`src/rtl/sram_copy_engine.sv`:
```
// Copy/fill engine driving one port of a dual-port SRAM with 1-cycle registered reads.
// Copy alternates RD/WR per word; fill streams one write per cycle.
//
// state | meaning
// ------+--------------------------------------------------------------
// IDLE  | waiting for start; command captured on start
// RD    | copy only: present src+i, data returns during the next cycle
// WR    | present dst+i with write enable; data is mem_q (copy) or fill word
// DONE  | one-cycle completion pulse, then back to IDLE
module sram_copy_engine #(
  parameter int DATAWIDTH = 32,
  parameter int ADDRWIDTH = 14
) (
  input  logic                 clk,
  input  logic                 rst_n,
  input  logic                 start,
  input  logic                 mode,
  input  logic [ADDRWIDTH-1:0] src_addr,
  input  logic [ADDRWIDTH-1:0] dst_addr,
  input  logic [ADDRWIDTH:0]   len,
  input  logic [DATAWIDTH-1:0] fill_data,
  input  logic                 abort,
  output logic                 busy,
  output logic                 done,
  output logic [ADDRWIDTH-1:0] mem_addr,
  output logic                 mem_we,
  output logic [DATAWIDTH-1:0] mem_d,
  input  logic [DATAWIDTH-1:0] mem_q
);

  typedef enum logic [1:0] {IDLE, RD, WR, DONE} state_t;

  state_t               state, state_nx;
  logic [ADDRWIDTH-1:0] cnt;
  logic [ADDRWIDTH-1:0] src_q;
  logic [ADDRWIDTH-1:0] dst_q;
  logic [ADDRWIDTH:0]   len_q;
  logic                 mode_q;
  logic [DATAWIDTH-1:0] fill_q;
  logic                 last;

  // len_q is never 0 outside IDLE/DONE, so len_q-1 cannot underflow where it matters
  assign last = ({1'b0, cnt} == (len_q - 1'b1));

  always_ff @(posedge clk) begin
    if (!rst_n) begin
      state  <= IDLE;
      cnt    <= '0;
      src_q  <= '0;
      dst_q  <= '0;
      len_q  <= '0;
      mode_q <= 1'b0;
      fill_q <= '0;
    end else begin
      state <= state_nx;
      if (state == IDLE && start) begin
        cnt    <= '0;
        src_q  <= src_addr;
        dst_q  <= dst_addr;
        len_q  <= len;
        mode_q <= mode;
        fill_q <= fill_data;
      end else if (state == WR && !abort && !last) begin
        cnt <= cnt + 1'b1;
      end
    end
  end

  always_comb begin
    state_nx = state;
    case (state)
      IDLE: begin
        if (start) begin
          if (len == '0)   state_nx = DONE;
          else if (mode)   state_nx = WR;
          else             state_nx = RD;
        end
      end
      RD: state_nx = abort ? IDLE : WR;
      WR: begin
        if (abort)       state_nx = IDLE;
        else if (last)   state_nx = DONE;
        else if (mode_q) state_nx = WR;
        else             state_nx = RD;
      end
      DONE:    state_nx = IDLE;
      default: state_nx = IDLE;
    endcase
  end

  always_comb begin
    busy     = 1'b0;
    done     = 1'b0;
    mem_we   = 1'b0;
    mem_addr = '0;
    mem_d    = '0;
    case (state)
      RD: begin
        busy     = 1'b1;
        mem_addr = src_q + cnt;
      end
      WR: begin
        busy     = 1'b1;
        mem_we   = 1'b1;
        mem_addr = dst_q + cnt;
        // read data of the preceding RD arrives in this cycle and is forwarded straight to the write port
        mem_d    = mode_q ? fill_q : mem_q;
      end
      DONE:    done = 1'b1;
      default: ;
    endcase
  end

endmodule

```
`config.mk`:
```
export PLATFORM = ihp-sg13g2
export DESIGN_NAME = sram_copy_engine
export DESIGN_NICKNAME = d
export VERILOG_FILES = /design/src/rtl/sram_copy_engine.sv
export SDC_FILE = /design/constraint.sdc
export NUM_CORES = 1
export LEC_CHECK = 0
export ABC_AREA = 1
export BUFFER_PORTS_ARGS = -buffer_cell sg13g2_buf_2
export CELL_PAD_IN_SITES_DETAIL_PLACEMENT = 1
export CELL_PAD_IN_SITES_GLOBAL_PLACEMENT = 2
export CORE_UTILIZATION = 30
export DETAILED_ROUTE_END_ITERATION = 10
export PLACE_DENSITY = 0.75
export RECOVER_POWER = 100
export SETUP_SLACK_MARGIN = 0.05
export SLEW_MARGIN = 20
export SYNTH_ARGS = -nofsm -noshare
export SYNTH_HDL_FRONTEND = slang
export SYNTH_SLANG_ARGS = --single-unit
```
`constraint.sdc`:
```
create_clock -name clk -period 2.6 [get_ports clk]
set_input_delay 0.13 -clock clk [delete_from_list [all_inputs] [get_ports clk]]
set_output_delay 0.13 -clock clk [all_outputs]
set_load 0.01 [all_outputs]
```
# [Word level (Yosys, flattened, before mapping)]
# Cells that the tools add are included.
[totals] reg_bits=92 out_inout_bits=49
[classes] add_sub_neg=4 n_eq_ne=5 muxes=14 bitwise=1 n_reduce_logical=9
[op_table] cell="two-way mux 32 bit" count=2
[op_table] cell="adder 14 bit" count=2
[op_table] cell="one-hot mux 14 bit (2 select lines)" count=1
[op_table] cell="== test 14 x 15 -> 1 bit" count=1
[op_table] cell="logical NOT 15 bit" count=1
[op_table] cell="subtractor 15 x 1 -> 15 bit, second input constant" count=1
[op_table] cell="adder 14 x 1 -> 14 bit, second input constant" count=1
[op_table] cell="two-way mux 2 bit" count=7
[op_table] cell="one-hot mux 2 bit (4 select lines)" count=1
[op_table] cell="== test 2 bit, second input constant" count=2
[op_table] cell="OR reduction 2 bit" count=2
[op_table] cell="logical AND 1 bit" count=3
[op_table] cell="two-way mux 1 bit" count=3
[op_table] cell="== test 2 x 1 -> 1 bit, second input constant" count=1
[op_table] cell="logical NOT 1 bit" count=2
[op_table] cell="logical NOT 2 bit" count=1
[op_table] cell="inequality test 2 bit, second input constant" count=1
[op_table] cell="inverter 1 bit" count=1

# [Longest topological paths before layout]
[logic_depth] word_depth=5 depth_mapped=24

# [Least setup slack after synthesis]
# Ideal clock, no wire load.
[synth_path] kind="register -> register" start="register len_q[1]" end="register cnt[2]" t_arrival_ns=1.834 required_time_ns=2.474 setup_slack_ns=0.640 stages_incl_launch_ff=21 path_buffers=1 synth_period_minus_slack_ns=1.960 path_cell_list="dfrbpq_1 -> nor2_2 -> nand3_1 -> nand3b_1 -> inv_2 -> nand3_1 -> nor2_2 -> nand2_2 -> nor2_2 -> nand2_2 -> nor2_2 -> inv_2 -> a21oi_2 -> nor2_1 -> nor3_2 -> nand4_1 -> nand2_2 -> buf_8 -> nor2_1 -> nor2_1 -> nor3_1"
[synth_between] elab_chain_len=4
[synth_lines] item="from (decl)" line_no="37" source="logic [ADDRWIDTH:0] len_q;"
[synth_lines] item="from (signal assigned)" line_no="60" source="len_q <= len;"
[synth_lines] item="subtractor 15 x 1 -> 15 bit" line_no="43" source="assign last = ({1'b0, cnt} == (len_q - 1'b1));"
[synth_lines] item="== test 14 x 15 -> 1 bit" line_no="43"
[synth_lines] item="logical NOT 1 bit" line_no="63" source="end else if (state == WR && !abort && !last) begin"
[synth_lines] item="logical AND 1 bit" line_no="63"
[synth_lines] item="to (signal assigned)" line_no="64" source="cnt <= cnt + 1'b1;"
[synth_lines] item="to (decl)" line_no="34" source="logic [ADDRWIDTH-1:0] cnt;"
# Every way passes these cells.
# A chain may end at the register's enable or synchronous reset.

==> impl_metrics.csv <==
group,metric,value,unit
timing,fmax,417,MHz
hold_path,hp-class,"in -> reg",
power_and_ir_drop,internal-power,0.00316,W
clocking,cts_sinks,92,
synth,ys.flop_type,"dfrbpq_1",
clocking,cts_tree,"built",
route,post_drt_wl_per_cell,23.2,um
worst_setup_path,start_kind,"register",
power_and_ir_drop,p_switching,0.000768,W
timing,min_period_over_period,92.2,%
timing,setup_violations,0,
die,coreArea,32000,um^2
route,drt_wl_total,23.7,mm
global_routing,grt_pass1_wl,36.4,mm
clocking,clk_latency,0.30,ns
route,drtPass1Iterations,4,
route,wl_metal3,11.1,mm
worst_setup_path,reg2reg_to,"cnt[3]",
die,tap_cells,0,
synth,synth_top_cell_area_share,46.2,%
die,die_h,215,um
global_routing,gr-total-overflow,0,
place,post-dp-hpwl,19.7,mm
finish,drive_above_1_share,16.0,%
route,remaining_drc_errors,0,
timing,slew-limit-headroom,88.3,%
clocking,cts.clk_slew.worst_paths,0.03,ns
timing,final-hold-violation-count,0,
clocking,htreeDepth,4,
worst_setup_path,worstPathRequired,2.47,ns
clocking,numCtsBuffers,17,
synth,synth_top_area_cell,"dfrbpq_1",
synth,ys_ff_latch,92,
finish,fin_area,12900,um^2
clocking,clockBufferDepth,2,
die,rows,47,
timing,drv_fanout,1,
hold_path,holdPathStages,3,
outcome,outcome,"finished with violations",
synth,yosysSeqAreaShare,46.2,%
power_and_ir_drop,power_leakage,1160,nW
power_and_ir_drop,pwr-share-clk,34.9,%
finish,utilization,40.2,%
timing,tns,0,ns
timing,final_max_slew_viol_count,0,
worst_setup_path,r2r-start,"len_q[1]",
route,routedLengthmetal2,12.4,mm
die,io_pins,161,
worst_setup_path,arrival,2.27,ns
die,initial_core_util,30.5,%
timing,period_needed,2.40,ns
timing,skew,0.00206,ns
worst_setup_path,rr_worst_depth,21,
power_and_ir_drop,p_comb_share,12.1,%
timing,rsz0062_at_grt,"yes",
hold_path,hold_end,"fill_q[1]",
synth,netlist_top_cells_count,"o21ai_1, a21oi_1, inv_1, dfrbpq_1, nand2_1",
power_and_ir_drop,p_per_area,305,nW/um^2
job,drv_cap,0,
synth,yosysMostFrequentCell,"o21ai_1",
finish,area_growth,32.0,%
route,first_iter_violations,167,
synth,synthDistinctLibCells,29,
timing,tightest_slew,0.294,ns
worst_setup_path,end_kind,"output port",
die,die_area,46300,um^2
route,final_antenna_net_count,0,
worst_setup_path,rrSetupSlack,0.29,ns
finish,nNetsFinal,1131,
route,vias,5217,
global_routing,grt_pass1_vias,5738,
global_routing,groute.usage.overall,6.93,%
clocking,ctsHoldBuffers,0,
clocking,clock-root-buffer,"buf_8",
synth,yosys_warnings,1,
synth,syn-mean-instance-area,13.6,um^2
global_routing,grt_max_degree,17,
place,portBuffers,160,
worst_setup_path,path_class,"reg -> out",
route,dr_wl_metal4,167,um
power_and_ir_drop,seq_power_share,53.0,%
die,fp.dieW,215,um
synth,synth.area.top_cells,"dfrbpq_1, o21ai_1, a21oi_1",
synth,mappedNetlistArea,9750,um^2
place,place.gp.congestion,0.571,
global_routing,antenna_found_initial,0,
timing,holdWs,0.0318,ns
hold_path,min_from,"fill_data[1]",
route,vias_per_cell,5.11,
finish,n_antenna_cell,0,
power_and_ir_drop,swShare,19.5,%
place,place_area,12000,um^2
power_and_ir_drop,vdd_drop_max,4130,uV
worst_setup_path,crit_fanout,6,
outcome,failed_checks,"fanout limit",
synth,synthCells,715,
## cells by family after synthesis
group | count (synthesis) | synth area share (%)
flops | 92 | 46.2
compound gates | 261 | 24.4
other cells | 1 | 0.0744
simple gates | 175 | 14.8
xor+xnor | 33 | 4.91
buf+inv | 153 | 9.60
## layout by cell type (no fill, tap or decap)
cell        n
a21oi_1   124
dfrbpq_2    2
and2_1      4
nand3_1    15
tiehi      92
nor2_1     30
nor4_1      4
nand4_1     4
buf_1     122
nand2b_1    6
inv_4       1
buf_2     114
nor3_1     12
xnor2_1    32
or2_1       3
nor2_2      5
nand2_2    16
inv_2       3
nor2b_1     7
o21ai_1   132
a22oi_1     3
buf_8       3
buf_16     16
dfrbpq_1   90
and3_1      2
xor2_1      1
a21oi_2     2
nand2_1    65
inv_1     109
nand3b_1    1
nor3_2      1
## power groups by stage
stage	Sequential, W	Clock, W	Combinational [W]
after floorplan	0.00209	0	0.000295
after global placement	0.00210	0	0.000471
after detailed placement	0.00210	0	0.000476
after CTS	0.00208	0.00141	0.000480
after global routing	0.00209	0.00146	0.000548
final	0.00208	0.00137	0.000477
## worst max-delay path, cell delays in order (launching register included)
cell and delay (ns):
dfrbpq_2 0.19, inv_4 0.03, nand2_2 0.10, buf_8 0.11, nand2_2 0.03, o21ai_1 0.07, xnor2_1 0.13, nand2_2 0.08
nand2_2 0.05, nand2_2 0.05, nand2_2 0.04, nand2_2 0.06, nand3_1 0.06, nand3_1 0.12, buf_1 0.10, nand3_1 0.05
nand3_1 0.11, nand3_1 0.07, nand3_1 0.10, nand2_1 0.06, nand2_1 0.06, xnor2_1 0.11, nor2_2 0.08, buf_1 0.11
## what timing repair did
action / 4_1_cts / 5_1_grt
setup buffers: 1 / 18
endpoints found under the hold margin: 0 / 0
setup endpoints to repair: 3 / 18
pin swaps: 0 / 9
gates resized for setup: 3 / 17
## worst max-delay path by stage
stage | from | endpoint | slack, ns
floorplan | len_q[1] | cnt[2] | 0.64
global placement | len_q[1] | cnt[8] | 0.29
detailed placement | len_q[1] | cnt[12] | 0.20
CTS | state[0] | mem_addr[13] | 0.05
global route | state[0] | mem_addr[12] | -0.02
finish | state[0] | mem_addr[12] | 0.20
## metrics by stage
step                instances  setup WS [ns]  power, W
CTS                      1003         0.0539   0.00397
floorplan                 806          0.640   0.00238
detailed placement        981          0.196   0.00258
finish                   1021          0.202   0.00393
global placement          981          0.290   0.00257
global route             1021        -0.0243   0.00410
## sequential cells by signal, indices dropped and copies added, names as in the netlist
register and count:
cnt 14, dst_q 14, fill_q 32, len_q 15
mode_q 1, src_q 14, state 2
## layout make-up
type	count	area (um^2)
clock buffers	17	749
clock inverters	4	21.8
fillers	2423	19100
inverters	109	604
multi-input cells	469	4350
flip-flops and latches	92	4510
tie cells	92	668
repair buffers	238	1970
## routing by layer
metal	global-route usage, %	vias up	share of wire, %
Metal5	0	-	0
Metal4	0.0666	0	0.71
Metal3	11.7	38	47
Metal2	16.4	2239	53
Metal1	-	2940	-
No activity file was read; power rests on OpenSTA's default activity.
